==> src/rtl/bounce_generator.sv <==
// bounce_generator
//   Switch-bounce emulator. A clean level command is turned into a bouncy
//   `sw` waveform: inside a window of BOUNCE_US ticks, `sw` toggles after
//   pseudo-random segment widths (MIN_W .. MIN_W+2^W_BITS-1 ticks). The
//   window is followed by a quiet SETTLE_US-tick hold at the target level,
//   and then a one-cycle `settled` pulse.
//
// Ports
//   clk        in   system clock
//   reset      in   asynchronous active-low reset
//   cmd_level  in   requested final switch level
//   cmd_valid  in   command request (taken when cmd_ready is high)
//   cmd_ready  out  high only while idle
//   sw         out  emulated bouncy switch (registered)
//   busy       out  high while bouncing or settling
//   settled    out  one-cycle pulse when a command completes
//   bounce_cnt out  glitch toggles in the last level-change command
module bounce_generator #(
    parameter int          TICK_DIV  = 100,
    parameter int          BOUNCE_US = 2000,
    parameter int          SETTLE_US = 1000,
    parameter int          MIN_W     = 20,
    parameter int          W_BITS    = 8,
    parameter logic [15:0] SEED      = 16'hACE1
) (
    input  logic       clk,
    input  logic       reset,
    input  logic       cmd_level,
    input  logic       cmd_valid,
    output logic       cmd_ready,
    output logic       sw,
    output logic       busy,
    output logic       settled,
    output logic [7:0] bounce_cnt
);

    localparam int          PW       = $clog2(TICK_DIV);
    localparam int          WINW     = (BOUNCE_US < 1) ? 1 : $clog2(BOUNCE_US + 1);
    localparam int          SETW     = (SETTLE_US < 1) ? 1 : $clog2(SETTLE_US + 1);
    localparam int          WIDW     = $clog2(MIN_W + 2**W_BITS);
    // An all-zero LFSR would lock up, so a zero seed is remapped.
    localparam logic [15:0] SEED_EFF = (SEED == 16'h0000) ? 16'h0001 : SEED;

    typedef enum logic [1:0] {IDLE, BOUNCE, SETTLE} state_t;

    state_t            state_q, state_d;
    logic              sw_q, sw_d;
    logic              target_q, target_d;
    logic [7:0]        cnt_q, cnt_d;
    logic [15:0]       lfsr_q, lfsr_d;
    logic [PW-1:0]     presc_q, presc_d;
    logic              tick_q, tick_d;
    logic [WINW-1:0]   win_q, win_d;
    logic [WIDW-1:0]   wid_q, wid_d;
    logic [SETW-1:0]   set_q, set_d;
    logic              settled_q, settled_d;
    logic              busy_q, busy_d;
    logic              ready_q, ready_d;

    logic [15:0]       lfsr_nxt;
    logic [WIDW-1:0]   wid_load;
    logic [WINW-1:0]   win_dec;
    logic [WIDW-1:0]   wid_dec;
    logic [SETW-1:0]   set_dec;

    always_comb begin
        // Fibonacci taps 16,14,13,11; shift left, feedback into bit 0.
        lfsr_nxt = {lfsr_q[14:0], lfsr_q[15] ^ lfsr_q[13] ^ lfsr_q[12] ^ lfsr_q[10]};
        wid_load = WIDW'(MIN_W) + WIDW'(lfsr_q[W_BITS-1:0]);
        win_dec  = win_q - WINW'(1);
        wid_dec  = wid_q - WIDW'(1);
        set_dec  = set_q - SETW'(1);

        state_d   = state_q;
        sw_d      = sw_q;
        target_d  = target_q;
        cnt_d     = cnt_q;
        lfsr_d    = lfsr_q;
        win_d     = win_q;
        wid_d     = wid_q;
        set_d     = set_q;
        settled_d = 1'b0;

        case (state_q)
            IDLE: begin
                if (cmd_valid) begin
                    target_d = cmd_level;
                    if (cmd_level == sw_q) begin
                        settled_d = 1'b1;
                    end else begin
                        sw_d    = cmd_level;
                        cnt_d   = 8'd0;
                        state_d = BOUNCE;
                        win_d   = WINW'(BOUNCE_US);
                        wid_d   = wid_load;
                        lfsr_d  = lfsr_nxt;
                    end
                end
            end
            BOUNCE: begin
                if (tick_q) begin
                    win_d = win_dec;
                    wid_d = wid_dec;
                    // Window end takes priority over a coincident width expiry.
                    if (win_dec == '0) begin
                        sw_d    = target_q;
                        state_d = SETTLE;
                        set_d   = SETW'(SETTLE_US);
                    end else if (wid_dec == '0) begin
                        sw_d   = ~sw_q;
                        cnt_d  = (cnt_q == 8'hFF) ? cnt_q : cnt_q + 8'd1;
                        wid_d  = wid_load;
                        lfsr_d = lfsr_nxt;
                    end
                end
            end
            SETTLE: begin
                if (tick_q) begin
                    set_d = set_dec;
                    if (set_dec == '0) begin
                        state_d   = IDLE;
                        settled_d = 1'b1;
                    end
                end
            end
            default: state_d = IDLE;
        endcase

        // Prescaler runs only while busy and is held clear in IDLE, so the
        // first tick lands a fixed TICK_DIV+1 clocks after the accepting edge.
        if (state_q == IDLE) begin
            presc_d = '0;
            tick_d  = 1'b0;
        end else begin
            tick_d  = (presc_q == PW'(TICK_DIV - 1));
            presc_d = tick_d ? '0 : presc_q + PW'(1);
        end

        busy_d  = (state_d != IDLE);
        ready_d = (state_d == IDLE);
    end

    always_ff @(posedge clk or negedge reset) begin
        if (!reset) begin
            state_q   <= IDLE;
            sw_q      <= 1'b0;
            target_q  <= 1'b0;
            cnt_q     <= 8'd0;
            lfsr_q    <= SEED_EFF;
            presc_q   <= '0;
            tick_q    <= 1'b0;
            win_q     <= '0;
            wid_q     <= '0;
            set_q     <= '0;
            settled_q <= 1'b0;
            busy_q    <= 1'b0;
            ready_q   <= 1'b1;
        end else begin
            state_q   <= state_d;
            sw_q      <= sw_d;
            target_q  <= target_d;
            cnt_q     <= cnt_d;
            lfsr_q    <= lfsr_d;
            presc_q   <= presc_d;
            tick_q    <= tick_d;
            win_q     <= win_d;
            wid_q     <= wid_d;
            set_q     <= set_d;
            settled_q <= settled_d;
            busy_q    <= busy_d;
            ready_q   <= ready_d;
        end
    end

    assign sw         = sw_q;
    assign busy       = busy_q;
    assign cmd_ready  = ready_q;
    assign settled    = settled_q;
    assign bounce_cnt = cnt_q;

endmodule
==> config.mk <==
export PLATFORM = ihp-sg13g2
export DESIGN_NAME = bounce_generator
export DESIGN_NICKNAME = d
export VERILOG_FILES = /design/src/rtl/bounce_generator.sv
export SDC_FILE = /design/constraint.sdc
export NUM_CORES = 1
export LEC_CHECK = 0
export ABC_CLOCK_PERIOD_IN_PS = 3800
export BUFFER_PORTS_ARGS = -buffer_cell sg13g2_buf_2
export CAP_MARGIN = 20
export CORE_MARGIN = 24
export CORE_UTILIZATION = 50
export CTS_CLUSTER_DIAMETER = 100
export DETAILED_ROUTE_END_ITERATION = 10
export GPL_ROUTABILITY_DRIVEN = 0
export PLACE_DENSITY = 0.67
export SETUP_SLACK_MARGIN = 0.3
export SLEW_MARGIN = 20
export SYNTH_ARGS = -nofsm -noshare
export SYNTH_HDL_FRONTEND = slang
export SYNTH_SLANG_ARGS = --single-unit
export TNS_END_PERCENT = 5
==> constraint.sdc <==
create_clock -name clk -period 3.8 [get_ports clk]
set_input_delay 0.19 -clock clk [delete_from_list [all_inputs] [get_ports clk]]
set_output_delay 0.19 -clock clk [all_outputs]
set_load 0.01 [all_outputs]
# ---- Word level (Yosys, flattened, before mapping)
# Cells that the tools add are included.
dict set report word_totals {
  output_inout_bits 12
  input_bits 4
  word_cells 99
  reg_bits 69
}
dict set report classes {
  bitwise_logic 4
  n_eq_ne 14
  n_reduce_logical 14
  add_sub_neg 6
  muxes 48
}
# operator n
set op_table {}
lappend op_table {{16-bit 2-to-1 mux} 5}
lappend op_table {{8-bit 2-to-1 mux} 6}
lappend op_table {{9-bit 2-to-1 mux} 5}
lappend op_table {{11-bit 2-to-1 mux} 3}
lappend op_table {{16-bit case mux with 2 select lines} 1}
lappend op_table {{10-bit 2-to-1 mux} 3}
lappend op_table {{11-bit case mux with 2 select lines} 1}
lappend op_table {{10-bit case mux with 2 select lines} 1}
lappend op_table {{9-bit case mux with 2 select lines} 1}
lappend op_table {{2-bit inequality test (second input constant)} 8}
lappend op_table {{8-bit case mux with 2 select lines} 1}
lappend op_table {{7-bit 2-to-1 mux} 2}
lappend op_table {{2-bit 2-to-1 mux} 6}
lappend op_table {{11-bit logical NOT} 1}
lappend op_table {{11-bit by 1-bit subtractor with 11-bit output (second input constant)} 1}
lappend op_table {{10-bit logical NOT} 1}
lappend op_table {{1-bit 2-to-1 mux} 10}
lappend op_table {{10-bit by 1-bit subtractor with 10-bit output (second input constant)} 1}
lappend op_table {{5-bit by 8-bit adder with 9-bit output (first input constant)} 1}
lappend op_table {{9-bit logical NOT} 1}
lappend op_table {{9-bit by 1-bit subtractor with 9-bit output (second input constant)} 1}
lappend op_table {{8-bit by 1-bit adder with 8-bit output (second input constant)} 1}
lappend op_table {{8-bit equality test (second input constant)} 1}
lappend op_table {{4-bit AND reduction} 2}
lappend op_table {{16 further kinds} 22}

# ---- Longest topological paths before layout
# Gate-level depths: netlist of the first run.
dict set report depth {
  ltp_word 7
  depth_mapped 7
  depth_no_buf 5
}

# ---- Worst setup path before layout of the first run
# Ideal clock, no wire load.
dict set report synth_path {
  path_type {register to register}
  start {register win_q[8]}
  end {register lfsr_q[6]}
  arrival_ps 1157
  required_time_ps 3678
  setup_time_ps 122
  setup_slack_ps 2522
  path_buffers 1
  synth_period_minus_slack_ps 1278
  stages_incl_launch_ff 7
  cell_sequence {dfrbpq_1 nand2b_2 nor4_2 a21oi_2 o21ai_1 buf_8 mux2_1}
}
dict set report synth_between {
  elab_chain_cells 4
}
# item line
set synth_rtl {}
lappend synth_rtl {{start: declaration} 53} ;# logic [WINW-1:0] win_q, win_d;
lappend synth_rtl {{start signal: assignment} 166} ;# win_q <= win_d;
lappend synth_rtl {{11-bit by 1-bit subtractor with 11-bit output} 70} ;# win_dec = win_q - WINW'(1);
lappend synth_rtl {{11-bit logical NOT} 105} ;# if (win_dec == '0) begin
lappend synth_rtl {{2-bit inequality test (no source line)} -}
lappend synth_rtl {{6-bit AND reduction (no source line)} -}
lappend synth_rtl {{end signal: assignment} 163} ;# lfsr_q <= lfsr_d;
lappend synth_rtl {{end: declaration} 50} ;# logic [15:0] lfsr_q, lfsr_d;
# No other way between the ends.
# A chain may end at the register's enable or synchronous reset.

# ---- Final worst setup path of the first run
dict set report layout_path {
  start {register state_q[0]}
  end {register lfsr_q[3]}
}
dict set report layout_between {
  elab_chain_cells 3
  elab_cells_between_ends 10
  cone_classes {6 x eq/ne; 1 x mux; 3 x reduce/logical}
}
# item line
set layout_rtl {}
lappend layout_rtl {{start: declaration} 46} ;# state_t state_q, state_d;
lappend layout_rtl {{start signal: assignment} 159} ;# state_q <= state_d;
lappend layout_rtl {{2-bit by 1-bit equality test with 1-bit output / 2-bit logical NOT (equally long branches)} 84} ;# case (state_q)
lappend layout_rtl {{2-bit inequality test (no source line) / 2-bit nonzero test (equally long branches)} -}
lappend layout_rtl {{6-bit AND reduction (no source line)} -}
# Several ways; a longest one is shown, not always the timed one.

==> results of run 1 <==
==> cell usage in the layout, fill, tap and decap left out, types with 11 or more instances in the layout <==
| cell | Yosys | routed |
|---|---|---|
| nor2_1 | 31 | 31 |
| buf_1 | 10 | 28 |
| a21o_1 | 12 | 12 |
| nand2_1 | 26 | 26 |
| nor3_1 | 14 | 14 |
| o21ai_1 | 49 | 49 |
| dfrbpq_1 | 69 | 69 |
| nand3_1 | 11 | 11 |
| inv_1 | 25 | 36 |
| a21oi_1 | 14 | 14 |
| buf_8 | 1 | 16 |
| buf_2 | 0 | 15 |
| xnor2_1 | 11 | 11 |
| mux2_1 | 17 | 17 |
==> path summary, 6_finish.rpt <==
check	start	endpoint	slack, ps	depth (start not counted)
setup / recovery	state_q[0]$_DFF_PN0_	lfsr_q[3]$_DFFE_PN0P_	2090	5
hold / removal	reset	lfsr_q[15]$_DFFE_PN1P_	80	1
setup reg to reg	state_q[0]$_DFF_PN0_	lfsr_q[3]$_DFFE_PN0P_	2090	5
hold reg to reg	presc_q[0]$_DFF_PN0_	presc_q[0]$_DFF_PN0_	280	1
max in group asynchronous	reset	wid_q[5]$_DFFE_PN0P_	2750	5
min in group clk	cmd_level	target_q$_DFFE_PN0P_	80	2
==> worst register-to-register path: cells and delay by family, from the launching register on <==
family	cells	stage delay, ps
simple gates	2	700
mux	1	180
buf+inv	1	210
flops	1	260
compound gates	1	240
==> layout make-up <==
cell class                      instances  area [µm²]
Clock buffer                           17         392
Fill cell                             663        5330
Sequential cell                        69        3380
Multi-Input combinational cell        278        2940
Clock inverter                         11        59.9
Timing Repair Buffer                   43         339
Inverter                               25         136
==> kinds of logic (layout without fill, tap and decap cells) <==
kind of cell    count (synthesis)  count (layout)  synth area share, %
compound gates                 88              88                 13.3
xor+xnor                       18              18                 3.96
buf+inv                        39              96                 4.18
flops                          69              69                 51.2
mux                            19              19                 5.28
simple gates                  153             153                 22.0
==> metal layers <==
layer | GRT usage (%) | vias up | part of all wire, %
Metal5 | 0 | - | 0
Metal4 | 0 | 0 | 2.5
Metal3 | 9.62 | 54 | 47
Metal2 | 14.3 | 1347 | 51
Metal1 | - | 1526 | -
==> sequential cells by signal (all words and copies together), names as in the netlist <==
name        flops
lfsr_q         16
win_q          11
set_q          10
wid_q           9
bounce_cnt      8
presc_q         7
state_q         2
busy            1
cmd_ready       1
settled         1
sw              1
target_q        1
tick_q          1
==> where the power goes <==
group	internal, mW	total, mW	switching (mW)
sequential	0.957	0.959	0.00117
combinational	0.00550	0.0190	0.0135
clock	0.325	0.525	0.200
==> results.json, run 1 <==
{
  "finalSetupViolations": 0,
  "nets": 438,
  "wl_metal2_mm": 5.46,
  "worst_pin_slew_ps": 427,
  "synth_flop_cell": "dfrbpq_1",
  "vias_per_cell": 6.61,
  "synth_seq_cells": 69,
  "finalCriticalPeriod_ps": 1710,
  "grt_pass1_vias": 3076,
  "grt_usage_pct": 5.86,
  "postRouteAntennaNets": 0,
  "wirelength_mm": 10.7,
  "power_leakage_nw": 373,
  "synth_area_leaders": "dfrbpq_1 51%, o21ai_1 6.7%, mux2_1 4.7%, nor2_1 3.4%, nand2_1 2.9%",
  "place_ws_ps": 2080,
  "synthDistinctLibCells": 35,
  "tapCellCount": 0,
  "h-tree-depth": 4,
  "cts_buffers": 17,
  "setup-tns-final_ps": 0,
  "n_antenna_cell": 0,
  "clk_latency_ps": 330,
  "syn_area_per_cell_um2": 17.1,
  "gr-total-overflow": 0,
  "yosysTopAreaCellShare_pct": 51.2,
  "netlist_area_mm2": 0.00660,
  "final_util_pct": 57.7,
  "arrival_ps": 1920,
  "wl_metal3_mm": 4.99,
  "rsz0062_at_grt": "false",
  "path_cells": "nand3b_1 > nand2_1 > o21ai_1 > buf_1 > mux2_2",
  "syn_to_final_growth_pct": 9.87,
  "std_cell_rows": 29,
  "cp.required_ps": 4010,
  "fin_area_mm2": 0.00725,
  "coreArea_mm2": 0.0126,
  "final_max_slew_viol_count": 0,
  "antenna_found_initial": 0,
  "clockBufferDepth": 2,
  "finalHoldViolCount": 0,
  "yosys_warnings": 1,
  "violations": "fanout limit",
  "hold_slack_ps": 75.4,
  "final_cells": 443,
  "fin_crit_sh_pct": 45.1,
  "drv_cap": 0,
  "ir_drop_uv": 2420,
  "slowest_stage": "nand3b_1",
  "io_pins": 16,
  "die_h_um": 163,
  "clk_pin_slew_ps": 30,
  "dr_wl_metal4_um": 265,
  "worstSetupPathType": "reg -> reg",
  "slew_headroom_pct": 83.0,
  "startpoint_type": "register",
  "critPathMaxStageDelay_ps": 410,
  "ctsHoldBuffers": 0,
  "placed_cells": 415,
  "drive_above_1_share_pct": 10.2,
  "clock-sinks": 69,
  "dieArea_mm2": 0.0265,
  "detailed_place.area_mm2": 0.00680,
  "postCtsSetupBuffers": 0,
  "worst_slack_ps": 2090,
  "synthesis.nets": 390,
  "drt_iter0_drc": 143,
  "critPathTopFamily": "simple AND/OR/NAND/NOR gates",
  "p_per_area_mw_per_mm2": 207,
  "cts_tree": "built",
  "cts_resized": 0,
  "dieWidth_um": 163,
  "grt_pass1_wl_mm": 18.1,
  "synth.most_common_cell": "dfrbpq_1",
  "critPathMaxFanout": 8,
  "crit_path_end_kind": "register",
  "initial_core_util_pct": 52.5,
  "status": "finished, violations left",
  "port-buffer-count": 15,
  "num_vias": 2927,
  "yosys.area.top_type": "dfrbpq_1",
  "synth_commonest_cells": "69 x dfrbpq_1, 49 x o21ai_1, 31 x nor2_1, 26 x nand2_1, 25 x inv_1",
  "drc": 0,
  "first_pass_iters": 4,
  "path_buf_inv": 1,
  "power_mw": 1.50,
  "grt_max_degree": 17,
  "seq_area_frac_synth_pct": 51.2,
  "dp_hpwl_mm": 7.87,
  "fmax_ghz": 0.583,
  "worstHoldPathType": "in -> async",
  "finalClockSkew_ps": 7.01,
  "netlist_instances": 386,
  "drv_fanout": 1,
  "routedWlPerCell_um": 24.2,
  "clockRootBuffer": "buf_4"
}
Power figures use the tool's default switching activity.
==> inputs of run 2 (changes only) <==
Settings changed: ABC_CLOCK_PERIOD_IN_PS 3800 to 1400, PLACE_DENSITY 0.67 to 0.7.
Clock period 3.8 ns to 1.4 ns, I/O delays scaled along.
==> results.json, run 2 (synthesis results as in run 1) <==
{
  "violations": "fanout limit",
  "tapCellCount": 0,
  "grt_max_degree": 17,
  "cp-startpoint": "win_q[7]$_DFFE_PN0P_",
  "h-tree-depth": 4,
  "antenna_found_initial": 0,
  "detailed_place.area_mm2": 0.00702,
  "multiInputGateArea_mm2": 0.00300,
  "vias_per_cell": 6.37,
  "grt_usage_pct": 5.94,
  "dieWidth_um": 163,
  "clk_latency_ps": 340,
  "gr-total-overflow": 0,
  "rsz0062_at_grt": "true",
  "power_leakage_nw": 347,
  "cp.required_ps": 1620,
  "initial_core_util_pct": 52.5,
  "regMostFlops": "lfsr_q",
  "final_cell_mix": "64 x dfrbpq_1, 49 x o21ai_1, 38 x buf_1, 36 x inv_1, 32 x buf_2",
  "cts_buffers": 17,
  "fill_cells": 653,
  "final_util_pct": 61.6,
  "critPathMaxFanout": 8,
  "drive_above_1_share_pct": 17.3,
  "dieArea_mm2": 0.0265,
  "cts_tree": "built",
  "num_vias": 3056,
  "final_max_slew_viol_count": 0,
  "clockRootBuffer": "buf_4",
  "fin_area_mm2": 0.00775,
  "setup-tns-final_ps": 0,
  "nets": 475,
  "port-buffer-count": 15,
  "power_mw": 4.11,
  "fin_crit_sh_pct": 86.9,
  "wirelength_mm": 11.1,
  "routedWlPerCell_um": 23.0,
  "regArea_mm2": 0.00339,
  "drc": 0,
  "status": "finished, violations left",
  "p_per_area_mw_per_mm2": 531,
  "worst_pin_slew_ps": 265,
  "startpoint_type": "register",
  "slew_headroom_pct": 89.4,
  "placed_cells": 436,
  "fmax_ghz": 0.822,
  "worstSetupPathType": "reg -> reg",
  "coreArea_mm2": 0.0126,
  "r2r-start": "win_q[7]$_DFFE_PN0P_",
  "reg2reg_slack_ps": 180,
  "largest_reg_flops": 16,
  "drt_iter0_drc": 152,
  "ir_drop_uv": 4960,
  "syn_to_final_growth_pct": 17.4,
  "grt_pass1_wl_mm": 18.2,
  "n_antenna_cell": 0,
  "final_common_cell": "dfrbpq_1",
  "clockBufferDepth": 2,
  "drv_cap": 0,
  "crit_path_end_kind": "register",
  "worstHoldPathType": "in -> reg",
  "finalCriticalPeriod_ps": 1220,
  "first_pass_iters": 4,
  "die_h_um": 163,
  "io_pins": 16,
  "finalClockSkew_ps": 4.48,
  "finalSetupViolations": 0,
  "clock-sinks": 69,
  "largestRegisters": "lfsr_q x16, win_q x11, set_q x10",
  "clk_pin_slew_ps": 30,
  "postRouteAntennaNets": 0,
  "drv_fanout": 1,
  "grt_pass1_vias": 3139,
  "final_cells": 480,
  "std_cell_rows": 29,
  "min_from": "cmd_level",
  "dp_hpwl_mm": 8.17,
  "arrival_ps": 1440,
  "finalHoldViolCount": 0
}
==> run 2: worst paths after layout <==
| path | to | cells past startpoint |
|---|---|---|
| setup / recovery | lfsr_q[3]$_DFFE_PN0P_ | 6 |
| hold / removal | settled$_DFF_PN0_ | 6 |
| setup reg to reg | lfsr_q[3]$_DFFE_PN0P_ | 6 |
| hold reg to reg | presc_q[0]$_DFF_PN0_ | 1 |
| max in group asynchronous | sw$_DFFE_PN0P_ | 4 |
| min in group asynchronous | win_q[6]$_DFFE_PN0P_ | 2 |
==> run 2: routing by layer <==
metal   GRT usage [%]  wire length [µm]  vias to the layer above
Metal1              -                 -                     1597
Metal2           14.9              5850                     1397
Metal3           9.43              4960                       62
Metal4         0.0171               254                        0
Metal5              0                 0                        -
==> run 2: stage by stage <==
step / hold slack [ps] / setup slack [ps]
after floorplan: 167 / 122
after global placement: 265 / 119
after detailed placement: 272 / 88.9
after CTS: 120 / 195
after global routing: 187 / 111
final: 198 / 183
==> run 2: layout make-up <==
type / count / area share (%)
Sequential cell: 69 / 43.7
Multi-Input combinational cell: 278 / 38.8
Inverter: 25 / 1.76
Clock buffer: 17 / 5.06
Clock inverter: 11 / 0.773
Timing Repair Buffer: 80 / 9.88
==> run 2: power by group <==
group / switching, mW / internal [mW] / total [mW]
Clock: 0.562 / 0.884 / 1.45
Sequential: 0.00347 / 2.60 / 2.60
Combinational: 0.0390 / 0.0236 / 0.0626
Total: 0.604 / 3.51 / 4.11
==> run 2: what timing repair did <==
action / in CTS / in global routing
setup buffers: 7 / 6
hold buffers: 3 / 0
pin swaps: 8 / 12
hold endpoints to repair: 7 / 0
gates resized for setup: 9 / 21
setup endpoints to repair: 53 / 57
==> run 2: worst max-delay path, cell delays in order (launching register included) <==
cell,delay (ps)
dfrbpq_2,200
nor4_2,200
and2_2,170
a21oi_2,80
o21ai_1,150
buf_8,130
mux2_2,180
==> inputs of run 3 (changes only) <==
Settings changed: PLACE_DENSITY 0.7 to 0.72.
==> results.json, run 3 (synthesis results as in run 1) <==
{
  "status": "finished, violations left",
  "violations": "fanout limit",
  "drive_above_1_share_pct": 14.8,
  "finalClockSkew_ps": 4.35,
  "regMostFlops": "lfsr_q",
  "worstHoldPathType": "in -> reg",
  "multiInputGateArea_mm2": 0.00297,
  "num_vias": 3192,
  "top_layer": "Metal5",
  "postRouteAntennaNets": 0,
  "largestRegisters": "lfsr_q x16, win_q x11, set_q x10",
  "final_max_slew_viol_count": 0,
  "routedWlPerCell_um": 24.2,
  "grt_max_degree": 17,
  "drv_cap": 0,
  "std_cell_rows": 29,
  "h-tree-depth": 4,
  "fill_cells": 644,
  "fin_crit_sh_pct": 90.9,
  "cp.required_ps": 1600,
  "arrival_ps": 1470,
  "port-buffer-count": 15,
  "final_cell_mix": "63 x dfrbpq_1, 49 x o21ai_1, 47 x buf_1, 36 x inv_1, 31 x nor2_1",
  "hold_slack_ps": 190,
  "power_leakage_nw": 354,
  "initial_core_util_pct": 52.5,
  "nets": 476,
  "grt_pass1_vias": 3113,
  "worst_pin_slew_ps": 279,
  "dr_wl_metal4_um": 842,
  "rsz0062_at_grt": "true",
  "clk_pin_slew_ps": 30,
  "cts_buffers": 17,
  "setup-tns-final_ps": 0,
  "clockBufferDepth": 2,
  "fmax_ghz": 0.786,
  "critPathMaxFanout": 6,
  "finalCriticalPeriod_ps": 1270,
  "dp_hpwl_mm": 8.11,
  "drt_iter0_drc": 247,
  "drc": 0,
  "worstSetupPathType": "reg -> reg",
  "cts_tree": "built",
  "grt_pass1_wl_mm": 19.0,
  "grt_usage_pct": 6.23,
  "p_per_area_mw_per_mm2": 538,
  "coreArea_mm2": 0.0126,
  "first_pass_iters": 4,
  "dieWidth_um": 163,
  "tapCellCount": 0,
  "wl_metal3_mm": 5.08,
  "dieArea_mm2": 0.0265,
  "n_antenna_cell": 0,
  "crit_path_end_kind": "register",
  "finalSetupViolations": 0,
  "finalHoldViolCount": 0,
  "clock-sinks": 69,
  "wirelength_mm": 11.6,
  "clockRootBuffer": "buf_4",
  "io_pins": 16,
  "die_h_um": 163,
  "antenna_found_initial": 0,
  "largest_reg_flops": 16,
  "clk_latency_ps": 340,
  "ir_drop_uv": 8090,
  "startpoint_type": "register",
  "slew_headroom_pct": 88.9,
  "wl_metal2_mm": 5.69,
  "vias_per_cell": 6.64,
  "final_common_cell": "dfrbpq_1",
  "gr-total-overflow": 0,
  "drv_fanout": 1,
  "syn_to_final_growth_pct": 15.8,
  "regArea_mm2": 0.00339
}
==> run 3: final cells by class <==
cell class / instances / area share, %
clock buffer: 17 / 5.13
clock inverter: 11 / 0.783
inverter: 25 / 1.78
multi-input combinational: 278 / 38.8
sequential: 69 / 44.4
timing repair buffer: 81 / 9.12
==> run 3: worst paths after layout <==
path                                      start                   endpoint  slack, ps  cells past startpoint
max in group asynchronous                 reset          settled$_DFF_PN0_        560                      4
hold / removal                        cmd_level          settled$_DFF_PN0_        190                      6
setup reg to reg           wid_q[4]$_DFFE_PN0P_  bounce_cnt[6]$_DFFE_PN0P_        130                      7
setup / recovery           wid_q[4]$_DFFE_PN0P_  bounce_cnt[6]$_DFFE_PN0P_        130                      7
min in group asynchronous                 reset     lfsr_q[11]$_DFFE_PN1P_        280                      2
hold reg to reg            presc_q[0]$_DFF_PN0_       presc_q[0]$_DFF_PN0_        280                      1
==> run 3: repair_timing <==
item	CTS	global route
hold endpoints to repair	4	0
gates resized for setup	17	4
pin swaps	13	3
endpoints found under the setup margin	50	58
hold buffers	3	0
setup buffers	15	4
==> run 3: worst max-delay path, stage by stage, from the launching register on <==
cell,delay [ps]
dfrbpq_2,200
nor4_2,200
nand4_1,190
a21oi_2,110
buf_4,130
buf_2,100
nand4_1,140
o21ai_1,70
==> run 3: per-layer routing <==
metal,global-route usage (%),up-vias
Metal1,-,1604
Metal2,15.9,1453
Metal3,9.40,133
Metal4,0.360,2
Metal5,0,-
==> run 3: where the power goes <==
part           internal, mW  total (mW)  switching [mW]
Clock                 0.884        1.44           0.558
Sequential             2.60        2.60         0.00377
Combinational        0.0231      0.0635          0.0404
==> run 3: metrics by stage <==
stage               utilization, %  instance area (µm²)  std cells  worst slack, ps  total power [mW]
detailed placement            55.1                 6930        431             84.8              2.68
finish                        60.8                 7640        481              127              4.11
global route                  60.8                 7640        481             46.2              4.23
global placement              55.1                 6930        431              133              2.68
floorplan                        -                 6600        386              122              2.64
CTS                           60.4                 7590        477              198              4.14
